<file path="src/rtl/lifo.sv">
// Ready/valid last-in-first-out stack with a shared push/pop end.
// Holds return addresses or any state that must unwind in reverse order.
module lifo #(
    parameter int N_ENTRIES   = 8,
    parameter int ENTRY_WIDTH = 32,
    parameter logic [N_ENTRIES*ENTRY_WIDTH-1:0] INIT_ENTRY_REG_STATE = '0,
    localparam int PTR_WIDTH  = $clog2(N_ENTRIES),
    localparam int CTR_WIDTH  = PTR_WIDTH + 1
) (
    input  logic                             clk,
    input  logic                             rst_aL,
    output logic                             push_ready,
    input  logic                             push_valid,
    input  logic [ENTRY_WIDTH-1:0]           push_data,
    input  logic                             pop_ready,
    output logic                             pop_valid,
    output logic [ENTRY_WIDTH-1:0]           pop_data,
    output logic [CTR_WIDTH-1:0]             count,
    input  logic                             init,
    input  logic [N_ENTRIES*ENTRY_WIDTH-1:0] init_entry_reg_state,
    input  logic [CTR_WIDTH-1:0]             init_sp_state
);

    logic [CTR_WIDTH-1:0]   sp_q, sp_d;
    logic [ENTRY_WIDTH-1:0] entry_q [N_ENTRIES];
    logic [N_ENTRIES-1:0]   entry_we;
    logic [PTR_WIDTH-1:0]   top_idx;
    logic [PTR_WIDTH-1:0]   wr_idx;
    logic                   full;
    logic                   empty;
    logic                   push;
    logic                   pop;

    // Sp counts valid entries, so the MSB alone marks the full state.
    assign full       = sp_q[CTR_WIDTH-1];
    assign empty      = (sp_q == '0);
    assign push_ready = !full;
    assign pop_valid  = !empty;
    assign push       = push_valid & push_ready;
    assign pop        = pop_valid & pop_ready;
    assign count      = sp_q;

    // Top wraps to N_ENTRIES-1 when empty, giving a stale but defined read.
    assign top_idx  = sp_q[PTR_WIDTH-1:0] - PTR_WIDTH'(1);
    assign pop_data = entry_q[top_idx];

    // Push alone writes above the top; push with pop replaces the top.
    assign wr_idx = pop ? top_idx : sp_q[PTR_WIDTH-1:0];

    // One-hot entry write enables, suppressed while init loads the array.
    always_comb begin
        entry_we = '0;
        for (int i = 0; i < N_ENTRIES; i++) begin
            entry_we[i] = push & !init & (wr_idx == PTR_WIDTH'(i));
        end
    end

    // Stack pointer next state: init beats push/pop, replace-top holds.
    always_comb begin
        sp_d = sp_q;
        if (init) begin
            sp_d = init_sp_state;
        end else if (push && !pop) begin
            sp_d = sp_q + CTR_WIDTH'(1);
        end else if (pop && !push) begin
            sp_d = sp_q - CTR_WIDTH'(1);
        end
    end

    // Stack pointer register.
    always_ff @(posedge clk or negedge rst_aL) begin
        if (!rst_aL) begin
            sp_q <= '0;
        end else begin
            sp_q <= sp_d;
        end
    end

    for (genvar g = 0; g < N_ENTRIES; g++) begin : g_entry
        // Entry register: reset value, bulk init load, or a single write.
        always_ff @(posedge clk or negedge rst_aL) begin
            if (!rst_aL) begin
                entry_q[g] <= INIT_ENTRY_REG_STATE[g*ENTRY_WIDTH +: ENTRY_WIDTH];
            end else if (init) begin
                entry_q[g] <= init_entry_reg_state[g*ENTRY_WIDTH +: ENTRY_WIDTH];
            end else if (entry_we[g]) begin
                entry_q[g] <= push_data;
            end
        end
    end

endmodule

</file>
<file path="config.mk">
export PLATFORM = asap7
export DESIGN_NAME = lifo
export DESIGN_NICKNAME = d
export VERILOG_FILES = /design/src/rtl/lifo.sv
export SDC_FILE = /design/constraint.sdc
export NUM_CORES = 1
export LEC_CHECK = 0
export BUFFER_PORTS_ARGS = -buffer_cell BUFx2_ASAP7_75t_R
export CORE_AREA = 1.5 1.5 23.5 23.7
export CORNER = TC
export CTS_BUF_LIST = BUFx8_ASAP7_75t_R
export DETAILED_ROUTE_END_ITERATION = 8
export DIE_AREA = 0 0 25 25.2
export PLACE_DENSITY_LB_ADDON = 0.12
export SETUP_SLACK_MARGIN = 50.0
export SLEW_MARGIN = 5
export SYNTH_ARGS = -nofsm -noshare
export SYNTH_HDL_FRONTEND = slang
export SYNTH_SLANG_ARGS = --single-unit
</file>
<file path="constraint.sdc">
# times in ps, capacitances in fF
create_clock -name clk -period 833 [get_ports clk]
set_clock_uncertainty 15 [all_clocks]
set_input_delay 41.65 -clock clk [delete_from_list [all_inputs] [get_ports clk]]
set_output_delay 41.65 -clock clk [all_outputs]
set_load 2 [all_outputs]
</file>
==> results.txt, run 1 <==
The run finished, with violations left. The final reports fail on slew limit. The routability congestion estimate is 0.5810. The clock-pin slew on the worst setup and hold paths is 15 ps. The power density relative to cell area came out at 3772 nW/um2. The share of the clock period used by the worst path is 0.7044. The ratio of cells with drive above 1 in the final layout is 0.5878. The analysis attributes to cell leakage a power of 245.0 nW. The number of port buffers came out at 334. The design draws 1.220 mW.

The detailed placer's ending HPWL came out at 4.972 mm. The peak supply drop came out at 2.228 mV. The fill cell total of the finished layout is 2546. The highest achievable clock rate came out at 1.704 GHz. The routed layout has 23140 vias. The die span in x came out at 25 um. The share of the yosys chip area belonging to registers is 0.4124. The arrival time at the worst endpoint came out at 530 ps. Measured against its own limit, the worst slew margin works out to -0.3930.

The total track usage is 0.1467. Summing all flip-flop and latch instances after layout gives 98.56 um2. In the final layout, the multi-input gates occupy 120.4 um2. Pin placement for this block handled 335 I/O pins. The number of DRC violations after detailed routing is 0. Entering global routing, the biggest net connects 151 pins. The die area is 630.0 um2. The final hold violation count came out at 0. The number of buffers inserted to repair setup after CTS is 0.

The number of pins with negative max-slew slack in the final report came out at 91. The minimum setup slack after placement is 322.9 ps. The worst path meets setup with 246.3 ps of slack.

The critical path required time came out at 776 ps. The number of global-route vias before repair is 20360. The source-to-sink clock delay at the later pin of the worst-skew pair is 85 ps. Clock tree synthesis found a total of 260 sinks. The number of failing setup endpoints in the final timing report is 0. The cell sitting at the root of the clock tree is a BUFx8_ASAP7_75t_R. The most used flip-flop cell after synthesis is DFFASRHQNx1_ASAP7_75t_R. The count of standard-cell rows is 81. The count of hold buffers inserted by post-cts repair came out at 491. The path class of the lowest-slack min-delay path is in -> reg. STA classifies the critical path endpoint as a primary output.

The wire length after detailed routing is 8.081 mm. For this run the aggregate overflow at the end of global routing stands at 0. Of the post-synthesis cell area, the dominant cell type holds 0.4124. For this run, the number of Yosys warnings is 1. The synthesized design contains 260 register bits. The y dimension of the die came out at 25.20 um.

The fraction of registers with async set or reset after synthesis came out at 1.000. The worst setup path is of the reg -> out kind. The average cell area after synthesis came out at 0.1349 um2. TritonCTS built the clock tree. The number of detailed-route iterations in the first pass is 7. The top fanout value on the critical path came out at 44.

Setup repair after global routing left no endpoint under its margin. In the post-synthesis netlist, the biggest area contributors are DFFASRHQNx1_ASAP7_75t_R (41%), OA211x2_ASAP7_75t_R (9.6%), OR2x2_ASAP7_75t_R (8.0%). In this run, distinct cell masters in the synthesized netlist total 32. The initial core utilization came out at 0.4972.

For the finished layout, the period the worst path requires is 586.7 ps. Summed over all instances, the cell type with the most area after synthesis is DFFASRHQNx1_ASAP7_75t_R. Counting every instance in the synthesized netlist gives 1771.

The core area is 480.7 um2. The CTS buffer count came out at 36. The detailed-route wire length per cell is 2.642 um. The worst setup path is launched from a flip-flop. The area growth from synthesis to layout is 35.32%.

At the end of the flow, the number of nets in the layout was 3168. The cell area that synthesis handed to floorplanning was 239.0 um2. The DRC violation total after the first TritonRoute iteration came out at 473.

The number of levels the H-tree was split into came out at 2. The final sum of negative setup slack came out at 0 ps. After detailed routing, the number of vias per cell comes to 7.564. The wire length of the first global-routing pass is 11.70 mm. The number of nets with antenna violations after routing came out at 0.

The pin slew with the least headroom to its limit is 445.8 ps. The reported max-cap violation count came out at 0. The number of buffers on the longest clock path is 3.

The repair_antennas step left the layout with diodes totalling 0.
## critical path: stages (launching register included)
cell,delay [ps]
DFFASRHQNx1_ASAP7_75t_R,68
INVx2_ASAP7_75t_R,53
BUFx3_ASAP7_75t_R,84
NAND2x1_ASAP7_75t_R,67
BUFx3_ASAP7_75t_R,59
OA222x2_ASAP7_75t_R,47
AOI21x1_ASAP7_75t_R,17
BUFx2_ASAP7_75t_R,30
## cells by family after synthesis
kind of cell | Yosys count | synth area share
AND/OR/NAND/NOR | 609 | 0.2446
AO/OA/AOI/OAI | 565 | 0.2572
buffers and inverters | 333 | 0.08358
flip-flops | 260 | 0.4124
XOR/XNOR | 3 | 0.002013
other | 1 | 0.0001830
## state kept, by name, summed over array words and instances (netlist names)
| register | flops |
|---|---|
| count | 4 |
| entry_q | 256 |
## routing by layer
| metal | routed length (um) | GRT usage |
|---|---|---|
| M6 | 0 | 0 |
| M3 | 3900 | 0.2948 |
| M7 | 4 | 0 |
| M4 | 1236 | 0.04171 |
| M5 | 326 | 0.03751 |
| M2 | 2613 | 0.3463 |
## path summary, 6_finish.rpt
kind	start	to	slack, ps	cells after the start
hold / removal	push_data[7]	entry_q[135]$_DFFE_PN0P_	3	3
max in group asynchronous	rst_aL	count[3]$_DFFE_PN0P_	660	6
setup / recovery	count[1]$_DFFE_PN0P_	pop_data[24]	246	7
hold reg to reg	entry_q[90]$_DFFE_PN0P_	entry_q[90]$_DFFE_PN0P_	74	2
setup reg to reg	count[2]$_DFFE_PN0P_	entry_q[91]$_DFFE_PN0P_	304	6
min in group asynchronous	rst_aL	entry_q[241]$_DFFE_PN0P_	9	5
## synth_stat cells, types with 33 or more instances
cell,n
AND2x2_ASAP7_75t_R,63
OR2x2_ASAP7_75t_R,219
AO21x1_ASAP7_75t_R,138
OR3x1_ASAP7_75t_R,172
NAND2x1_ASAP7_75t_R,40
NAND3x1_ASAP7_75t_R,65
OA21x2_ASAP7_75t_R,160
BUFx2_ASAP7_75t_R,137
INVx1_ASAP7_75t_R,167
AND3x1_ASAP7_75t_R,33
DFFASRHQNx1_ASAP7_75t_R,260
OA211x2_ASAP7_75t_R,197
## metrics by stage
stage | cell area [um2] | utilization | hold slack (ps) | std cells
6_report | 323.4 | 0.6728 | 2.838 | 3059
4_1_cts | 314.3 | 0.6539 | -26.74 | 2939
3_3_place_gp | 269.4 | 0.5605 | 46.09 | 2384
2_1_floorplan | 250.3 | - | 5.487 | 2030
3_5_place_dp | 269.4 | 0.5605 | 42.49 | 2384
5_1_grt | 323.4 | 0.6728 | 0.3026 | 3059
## cell usage in the layout (no fill, tap or decap), types with 4 or more instances in the layout
master	count
AND2x2_ASAP7_75t_R	63
OR2x2_ASAP7_75t_R	219
DFFASRHQNx1_ASAP7_75t_R	260
BUFx3_ASAP7_75t_R	18
AO21x1_ASAP7_75t_R	136
NAND3x1_ASAP7_75t_R	65
TIEHIx1_ASAP7_75t_R	260
AND3x1_ASAP7_75t_R	33
AOI21x1_ASAP7_75t_R	32
BUFx8_ASAP7_75t_R	46
OR3x1_ASAP7_75t_R	172
OA211x2_ASAP7_75t_R	197
OA222x2_ASAP7_75t_R	31
BUFx6f_ASAP7_75t_R	4
OA21x2_ASAP7_75t_R	160
NOR2x1_ASAP7_75t_R	4
NAND2x1_ASAP7_75t_R	40
INVx2_ASAP7_75t_R	9
INVx1_ASAP7_75t_R	175
BUFx2_ASAP7_75t_R	941
## report_power, final
part	internal [mW]	total, mW	switching [mW]	leakage, nW
registers	0.365	0.394	0.0294	48.5
logic	0.259	0.493	0.234	185
clock network	0.184	0.333	0.149	11.4
total	0.808	1.22	0.412	245
## cell type report
| type | count | area share |
|---|---|---|
| multi-input combinational | 1177 | 0.3724 |
| inverter | 168 | 0.02299 |
| sequential | 260 | 0.3048 |
| tie | 260 | 0.03517 |
| timing repair buffer | 968 | 0.2222 |
| clock inverter | 20 | 0.004012 |
| clock buffer | 44 | 0.02380 |
| tap | 162 | 0.01461 |
No activity file was read; power rests on OpenSTA's default activity.
==> run 2, diff against run 1 <==
- clock period: 833 -> 590 ps (I/O delays scaled with it)
==> run 2 against run 1 <==
  * Sequential power up 42%
  * Die area unchanged
  * Critical path depth unchanged
  * Combinational power up 51%
  * Final area up 4.9%
  * Worst hold slack worse by 1.2 ps
  * Via count up 3.3%
  * The run still ends with slew limit unresolved
==> results.txt, run 2 (synthesis gave the netlist of run 1 again) <==
The wire length after detailed routing is 8.144 mm (was 8.081 mm). The number of buffers inserted to repair setup after CTS is 0 (unchanged). The switching power is 0.5851 mW (was 0.4120 mW). The register containing the most flip-flops in the final layout is entry_q (unchanged). The combinational fraction of design power is 0.426 (was 0.404). Ordered list of cells on the worst path: BUFx10 -> BUFx3 -> AND2x2 -> AO21x1 -> OA211x2 -> AOI21x1 -> BUFx2 (was INVx2 -> BUFx3 -> NAND2x1 -> BUFx3 -> OA222x2 -> AOI21x1 -> BUFx2).

The path class of the lowest-slack min-delay path is in -> async (was in -> reg). The register-to-register setup slack came out at 130 ps (was 304 ps). The number of DRC violations after detailed routing came out at 0 (unchanged).

The total track usage came out at 0.1454 (was 0.1467). The most frequent standard cell in the layout excluding fill and tap cells is BUFx2_ASAP7_75t_R (unchanged). The final hold violation count came out at 0 (unchanged).

The CTS tree is done (unchanged). The fraction of power consumed by sequential logic came out at 0.319 (was 0.323). The area used by multi-input combinational logic was 120.4 um2 (unchanged).

Setup repair after global routing missed its margin: no (unchanged). Leading cell types in the layout, fill and taps excluded: BUFx2_ASAP7_75t_R (1159), DFFASRHQNx1_ASAP7_75t_R (260), TIEHIx1_ASAP7_75t_R (260) (was BUFx2_ASAP7_75t_R (941), DFFASRHQNx1_ASAP7_75t_R (260), TIEHIx1_ASAP7_75t_R (260)). The area taken by flip-flops and latches is 98.56 um2 (unchanged).

The die span in x is 25 um (unchanged). The relative slew slack came out at -0.3351 (was -0.3930). After layout, the minimum clock period comes to 496.8 ps. The final core utilization was 0.7058 (was 0.6728).

The number of port buffers is 334 (unchanged). The clock-pin slew on the worst setup and hold paths came to 15 ps (about the same). The pin count of the biggest net entering global routing is 158 (was 151). The DRC violation total after the first TritonRoute iteration was 699 (was 473). The share of total power in the clock network came out at 0.254 (was 0.273). The peak supply drop came out at 3.927 mV (was 2.228 mV).

The via-per-instance ratio is 7.292 (was 7.564). The minimum setup slack after placement came to 163.6 ps (was 322.9 ps). The count of standard-cell rows came out at 81 (unchanged). The die area was 630.0 um2 (unchanged). The number of top-level pins came to 335 (unchanged). The number of flip-flops in the largest register was 256 (unchanged).

The top fanout value on the critical path is 71 (was 44). The y dimension of the die came out at 25.20 um (unchanged). The number of pins with negative max-slew slack in the final report came out at 95 (was 91). The kind of start point of the critical path is a flip-flop (unchanged). The power density relative to cell area came to 5149 nW/um2 (was 3772 nW/um2). The pin slew with the least headroom to its limit is 427.2 ps (was 445.8 ps).

The detailed-route wire length per cell is 2.484 um (was 2.642 um). The number of detailed-route iterations in the first pass came out at 4 (was 7). The clock sink count is 260 (unchanged).

The worst-case setup margin in the final layout is 93.18 ps (was 246.3 ps). The share of the clock period used by the worst path came out at 0.8421. The CTS buffer count came out at 35 (was 36). The number of nets with antenna violations after routing came out at 0 (unchanged). The static leakage power is 261.8 nW (was 245.0 nW). The count of vias placed by the detailed router is 23910 (was 23140).

The fill cell total of the finished layout came out at 2481 (was 2546). The internal cell power is 1.161 mW (was 0.8078 mW). The reported max-cap violation count came out at 0 (unchanged). The startpoint-to-endpoint class of the critical path is reg -> out (unchanged). The core area is 480.7 um2 (unchanged). The source-to-sink clock delay at the later pin of the worst-skew pair is 84 ps (was 85 ps). The number of nets in the finished design came out at 3395 (was 3168). The final sum of negative setup slack was 0 ps (unchanged). The critical-path cell with the highest stage delay is DFFASRHQNx1_ASAP7_75t_R (was BUFx3_ASAP7_75t_R). The number of levels the H-tree was split into came out at 2 (unchanged). The highest achievable clock rate came out at 2.013 GHz. The delay contributed by the slowest stage of the critical path came out at 68 ps (was 84 ps). The overflow left after global routing came out at 0 (unchanged). The routed length on M4 is 1.262 mm (was 1.236 mm). The routability congestion estimate is 0.5774 (was 0.5810). The net switching share of the total power is 0.3350 (was 0.3377). Status: complete, but fails checks (unchanged). The critical path required time is 546 ps (was 776 ps). Failing checks: slew limit (unchanged). The root cell of the clock tree was BUFx8_ASAP7_75t_R (unchanged).

The count of inserted antenna diode cells was 0 (unchanged). The endpoint class of the critical path is a primary output (unchanged). The wire length on M2 is 2.535 mm (was 2.613 mm). The area growth from synthesis to layout was 41.95% (was 35.32%). The wire length of the first global-routing pass is 11.62 mm (was 11.70 mm).

The number of global-route vias before repair came out at 20220 (was 20360). The number of failing setup endpoints in the final timing report came out at 0 (unchanged). The routed length on M3 came out at 4.051 mm (was 3.900 mm). The initial core utilization is 0.4972 (unchanged). The detailed placer's ending HPWL is 4.964 mm (was 4.972 mm).

The arrival time at the worst endpoint is 452 ps (was 530 ps). The ratio of cells with drive above 1 in the final layout came to 0.6173 (was 0.5878). The number of buffers on the longest clock path is 3 (unchanged).
run 2: worst max-delay path, delay by kind of cell, from the launching register on:
family          cells  cell delay [ps]
flops               1               68
buf+inv             3              142
compound gates      3               79
simple gates        1               45
run 2: what timing repair did:
action | in CTS | in global routing
setup endpoints to repair | 0 | 0
hold endpoints to repair | 349 | 128
hold buffers | 493 | 335
run 2: final timing paths:
check | to | cells after the start | from
max in group asynchronous | entry_q[31]$_DFFE_PN0P_ | 5 | rst_aL
setup / recovery | pop_data[4] | 7 | count[1]$_DFFE_PN0P_
min in group clk | entry_q[250]$_DFFE_PN0P_ | 4 | push_data[26]
setup reg to reg | entry_q[90]$_DFFE_PN0P_ | 7 | count[3]$_DFFE_PN0P_
hold reg to reg | count[2]$_DFFE_PN0P_ | 1 | count[2]$_DFFE_PN0P_
hold / removal | entry_q[49]$_DFFE_PN0P_ | 5 | rst_aL
run 2: final cells by class:
type | instances | area share
clock buffers | 42 | 0.02166
clock inverters | 14 | 0.001977
inverters | 168 | 0.02192
multi-input cells | 1177 | 0.3550
flip-flops and latches | 260 | 0.2905
well taps | 162 | 0.01392
tie cells | 260 | 0.03352
repair buffers | 1196 | 0.2614
run 2: per-stage QoR:
stage                     hold WS [ps]  total power, mW  std cells  cell area [um2]
after floorplan                 -6.663            1.027       2030            250.3
after global placement           31.51            1.172       2395            270.8
after CTS                       -39.54            1.683       2944            314.8
after global routing            -1.056            1.792       3279            339.2
after detailed placement         31.53            1.175       2395            270.8
final                            1.645            1.747       3279            339.2
run 2: routing by layer:
metal / GRT usage / share of wire
M2: 0.3406 / 0.31
M6: 0 / 0.00012
M3: 0.2946 / 0.50
M7: 0 / 0
M5: 0.03631 / 0.036
M4: 0.04226 / 0.15
run 2: power groups by stage:
stage	logic, mW	clock network (mW)	registers [mW]
6_report	0.745	0.444	0.558
4_1_cts	0.685	0.441	0.557
3_5_place_dp	0.610	0	0.565
5_1_grt	0.770	0.461	0.561
3_3_place_gp	0.607	0	0.565
2_1_floorplan	0.471	0	0.557
==> run 3, diff against run 2 <==
- ABC_AREA: unset -> 1
- CORE_AREA: 1.5 1.5 23.5 23.7 -> 1.5 1.5 24 24.2
- DIE_AREA: 0 0 25 25.2 -> 0 0 25.5 25.7
- clock period: 590 -> 400 ps (I/O delays scaled with it)
==> run 3 against run 2 <==
  * The flow finishes with violations (setup timing)
  * Final area grew 8.5%
  * Non-clock buffer count up 80
  * Critical path type unchanged
  * Synthesized area increased by 4.4%
  * Utilization increased by 2.6 points
  * Via count is 1.4% lower
  * Clock power up 43%
  * Worst hold slack improved by 3.5 ps
  * Synthesized cell count increased by 0.11%
  * Largest power group unchanged
  * Count of clock-buffer cells in the layout down 2
==> results.txt, run 3 <==
The path class of the lowest-slack min-delay path was in -> reg (was in -> async). The number of nets in the finished design was 3518 (was 3395). The wire length of the first global-routing pass came out at 11.75 mm (was 11.62 mm).

The count of inserted antenna diode cells came to 0 (unchanged). The post-synthesis register bit count was 260 (unchanged). The worst-case setup margin in the final layout is -0.3610 ps (was 93.18 ps).

The number of buffers on the longest clock path was 3 (unchanged). The power density relative to cell area came out at 9487 nW/um2 (was 5149 nW/um2). Leading cell types in the layout, fill and taps excluded: BUFx2_ASAP7_75t_R (1118), NAND2x1_ASAP7_75t_R (426), OA21x2_ASAP7_75t_R (293) (was BUFx2_ASAP7_75t_R (1159), DFFASRHQNx1_ASAP7_75t_R (260), TIEHIx1_ASAP7_75t_R (260)). The final hold violation count came out at 0 (unchanged). The post-synthesis share of cell area spent on and, or, nand and nor gates came out at 0.2424 (was 0.2446). The wire length on M2 is 2.658 mm (was 2.535 mm). The delay contributed by the slowest stage of the critical path was 73 ps (was 68 ps). The top flip-flop cell by instance count after synthesis is DFFASRHQNx1_ASAP7_75t_R (unchanged). The count of vias placed by the detailed router is 23580 (was 23910). The CTS tree is done (unchanged). The fraction of power consumed by sequential logic is 0.229 (was 0.319). The average cell area after synthesis was 0.1407 um2 (was 0.1349 um2). The clock-pin slew on the worst setup and hold paths came out at 15 ps (about the same). The post-detailed-placement cell area came out at 288.1 um2 (was 270.8 um2). The critical-path cell with the highest stage delay is DFFASRHQNx1_ASAP7_75t_R (unchanged). The y dimension of the die came out at 25.70 um (was 25.20 um). The final sum of negative setup slack was -0.3610 ps (was 0 ps). The clock period minus worst slack came out at 400.4 ps. The count of standard-cell rows is 83 (was 81). The number of flip-flops in the largest register was 256 (unchanged). The routed length on M3 came out at 4.319 mm (was 4.051 mm). The kind of start point of the critical path is a flip-flop (unchanged). The endpoint class of the critical path is a primary output (unchanged). Most area-consuming cells after synthesis: DFFASRHQNx1_ASAP7_75t_R (40%), NAND2x1_ASAP7_75t_R (15%), OA21x2_ASAP7_75t_R (12%) (was DFFASRHQNx1_ASAP7_75t_R (41%), OA211x2_ASAP7_75t_R (9.6%), OR2x2_ASAP7_75t_R (8.0%)). The register containing the most flip-flops in the final layout is entry_q (unchanged).

The complex-gate fraction of the synthesized area is 0.2860 (was 0.2572). The smallest hold slack is 5.131 ps (was 1.645 ps). The ratio of cells with drive above 1 in the final layout is 0.5656 (was 0.6173). The top fanout value on the critical path is 6 (was 71).

The number of DRC violations after detailed routing is 0 (unchanged). The routed length on M4 is 1.146 mm (was 1.262 mm). The number of pins with negative max-slew slack in the final report came to 0 (was 95). The overflow left after global routing came out at 0 (unchanged). The routability congestion estimate is 0.5896 (was 0.5774).

The pin count of the biggest net entering global routing came out at 113 (was 158). The switching power came out at 1.374 mW (was 0.5851 mW). The xor-xnor portion of the synthesized cell area is 0.001929 (was 0.002013). The top layer used by detailed routing is M6 (unchanged). The internal cell power came to 2.118 mW (was 1.161 mW). The pin slew with the least headroom to its limit is 313.2 ps (was 427.2 ps). The via-per-instance ratio is 6.922 (was 7.292). The number of port buffers came to 334 (unchanged).

The count of different cell masters after synthesis came out at 31 (was 32). The total non-filler cell area in the finished layout is 368.2 um2 (was 339.2 um2). The CTS buffer count is 35 (unchanged). The startpoint-to-endpoint class of the critical path is reg -> out (unchanged). The top cell type's share of synthesized area came out at 0.3951 (was 0.4124). The net switching share of the total power was 0.3934 (was 0.3350). The most repeated cell in the gate-level netlist after synthesis is NAND2x1_ASAP7_75t_R (was DFFASRHQNx1_ASAP7_75t_R). Failing checks: setup timing (was slew limit). The total track usage came out at 0.1437 (was 0.1454).

The reported max-cap violation count is 0 (unchanged). The detailed-route wire length per cell is 2.484 um (about the same). The number of nets with antenna violations after routing came out at 0 (unchanged). The final core utilization is 0.7313 (was 0.7058). The area growth from synthesis to layout is 47.57% (was 41.95%).

The relative slew slack is 0.02138 (was -0.3351). The root cell of the clock tree is BUFx8_ASAP7_75t_R (unchanged). The most frequent standard cell in the layout excluding fill and tap cells was BUFx2_ASAP7_75t_R (unchanged).

The detailed placer's ending HPWL came out at 5.341 mm (was 4.964 mm). The clock sink count is 260 (unchanged). The wire length after detailed routing came to 8.462 mm (was 8.144 mm). The peak supply drop is 4.768 mV (was 3.927 mV). The critical path required time came out at 365 ps (was 546 ps). The die span in x came out at 25.50 um (was 25 um).

The dominant combinational cell family by area after synthesis is compound AO/OA/AOI/OAI gates (unchanged). The combinational fraction of design power came out at 0.590 (was 0.426). The highest achievable clock rate is 2.498 GHz. The number of failing setup endpoints in the final timing report was 1 (was 0). The die area was 655.4 um2 (was 630.0 um2). The fraction of registers with async set or reset after synthesis is 1.000 (unchanged). The number of detailed-route iterations in the first pass is 4 (unchanged).

The share of the yosys chip area belonging to registers came to 0.3951 (was 0.4124). The number of levels the H-tree was split into came to 2 (unchanged). Setup repair after global routing missed its margin: yes (was no).

The DRC violation total after the first TritonRoute iteration came to 361 (was 699). The mapped cell area was 249.5 um2 (was 239.0 um2). The initial core utilization came to 0.4956 (was 0.4972).

The arrival time at the worst endpoint came out at 365 ps (was 452 ps). Ordered list of cells on the worst path: BUFx6f -> NOR2x2 -> NOR2x2 -> INVx3 -> BUFx10 -> OA21x2 -> OA21x2 -> NOR2x1 -> AO21x1 -> BUFx2 (was BUFx10 -> BUFx3 -> AND2x2 -> AO21x1 -> OA211x2 -> AOI21x1 -> BUFx2). The static leakage power came out at 281.2 nW (was 261.8 nW).

The source-to-sink clock delay at the later pin of the worst-skew pair is 83 ps (was 84 ps). The top cell type by total area after synthesis is DFFASRHQNx1_ASAP7_75t_R (unchanged). Status: complete, but fails checks (unchanged). The number of global-route vias before repair came to 20280 (was 20220). The instance count of the mapped netlist was 1773 (was 1771).

The power consumption came to 3.493 mW (was 1.747 mW). The core area came out at 503.4 um2 (was 480.7 um2). The fill cell total of the finished layout came out at 2404 (was 2481).

Most instantiated cells after synthesis: NAND2x1_ASAP7_75t_R (436), OA21x2_ASAP7_75t_R (293), DFFASRHQNx1_ASAP7_75t_R (260) (was DFFASRHQNx1_ASAP7_75t_R (260), OR2x2_ASAP7_75t_R (219), OA211x2_ASAP7_75t_R (197)). The Yosys warning count was 1 (unchanged). The share of the clock period used by the worst path came out at 1.001. The post-synthesis adder-cell area fraction is 0.0005260 (was 0).

The share of total power in the clock network is 0.181 (was 0.254). The number of top-level pins is 335 (unchanged).
run 3: changes by cell type in the layout (fill, tap and decap cells not counted), moves of 133 or more:
cell / delta
NAND2x1_ASAP7_75t_R: +386
NAND2x2_ASAP7_75t_R: +137
OA211x2_ASAP7_75t_R: -183
OA21x2_ASAP7_75t_R: +133
OAI21x1_ASAP7_75t_R: +143
OR2x2_ASAP7_75t_R: -219
OR3x1_ASAP7_75t_R: -167
run 3: per-stage QoR:
stage / instances / worst slack (ps)
finish: 3407 / -0.3610
global route: 3407 / -11.74
CTS: 3090 / -1.936
detailed placement: 2486 / 25.38
global placement: 2486 / 25.16
floorplan: 2032 / 43.74
run 3: power groups by stage:
stage | Clock, mW | Sequential (mW) | Combinational, mW
2_1_floorplan | 0 | 0.799 | 1.16
3_5_place_dp | 0 | 0.809 | 1.57
5_1_grt | 0.662 | 0.803 | 2.13
4_1_cts | 0.633 | 0.797 | 1.90
6_report | 0.633 | 0.799 | 2.06
3_3_place_gp | 0 | 0.807 | 1.57
run 3: layout make-up:
cell class                 count  area, um2  share of cell area
inverter                     151      6.853             0.01861
clock buffer                  40      6.998             0.01901
multi-input combinational   1237      133.6              0.3628
timing repair buffer        1276      105.2              0.2857
sequential                   260      98.56              0.2677
tie                          260      11.37             0.03089
clock inverter                17     0.8165            0.002218
tap                          166      4.841             0.01315
run 3: cell families (layout without fill, tap and decap cells):
group | count (synthesis) | after routing
fa+ha+maj | 1 | 1
simple gates | 601 | 601
other cells | 1 | 260
flops | 260 | 260
buf+inv | 275 | 1484
compound gates | 632 | 632
xor+xnor | 3 | 3
run 3: critical path, delay by kind of cell, from the launching register on:
family	cells	cell delay, ps
compound gates	3	69
buf+inv	4	93
flops	1	73
simple gates	3	45
run 3: timing repair:
item                                    CTS  global route
pin swaps                                11            24
gates cloned                              7             3
hold buffers                            516           300
setup buffers                            24            14
gates resized for setup                 154            30
hold endpoints to repair                520           259
endpoints found under the setup margin  256           293
run 3: final timing paths:
| check | cells after the start | start | slack [ps] | end |
|---|---|---|---|---|
| max in group asynchronous | 6 | rst_aL | 180 | entry_q[208]$_DFFE_PN0P_ |
| min in group asynchronous | 5 | rst_aL | 8 | entry_q[125]$_DFFE_PN0P_ |
| max | 10 | count[1]$_DFFE_PN0P_ | -0.4 | pop_data[2] |
| min | 7 | init_entry_reg_state[39] | 5 | entry_q[199]$_DFFE_PN0P_ |
| max reg2reg | 12 | count[0]$_DFFE_PN0P_ | 8 | entry_q[15]$_DFFE_PN0P_ |
| min reg2reg | 1 | entry_q[210]$_DFFE_PN0P_ | 39 | entry_q[210]$_DFFE_PN0P_ |
run 3: routing by layer:
| metal | GRT usage | vias up |
|---|---|---|
| M1 | - | 8483 |
| M2 | 0.3268 | 12700 |
| M3 | 0.3031 | 2088 |
| M4 | 0.03279 | 304 |
| M5 | 0.03797 | 4 |
| M6 | 0 | 0 |
| M7 | 0 | - |
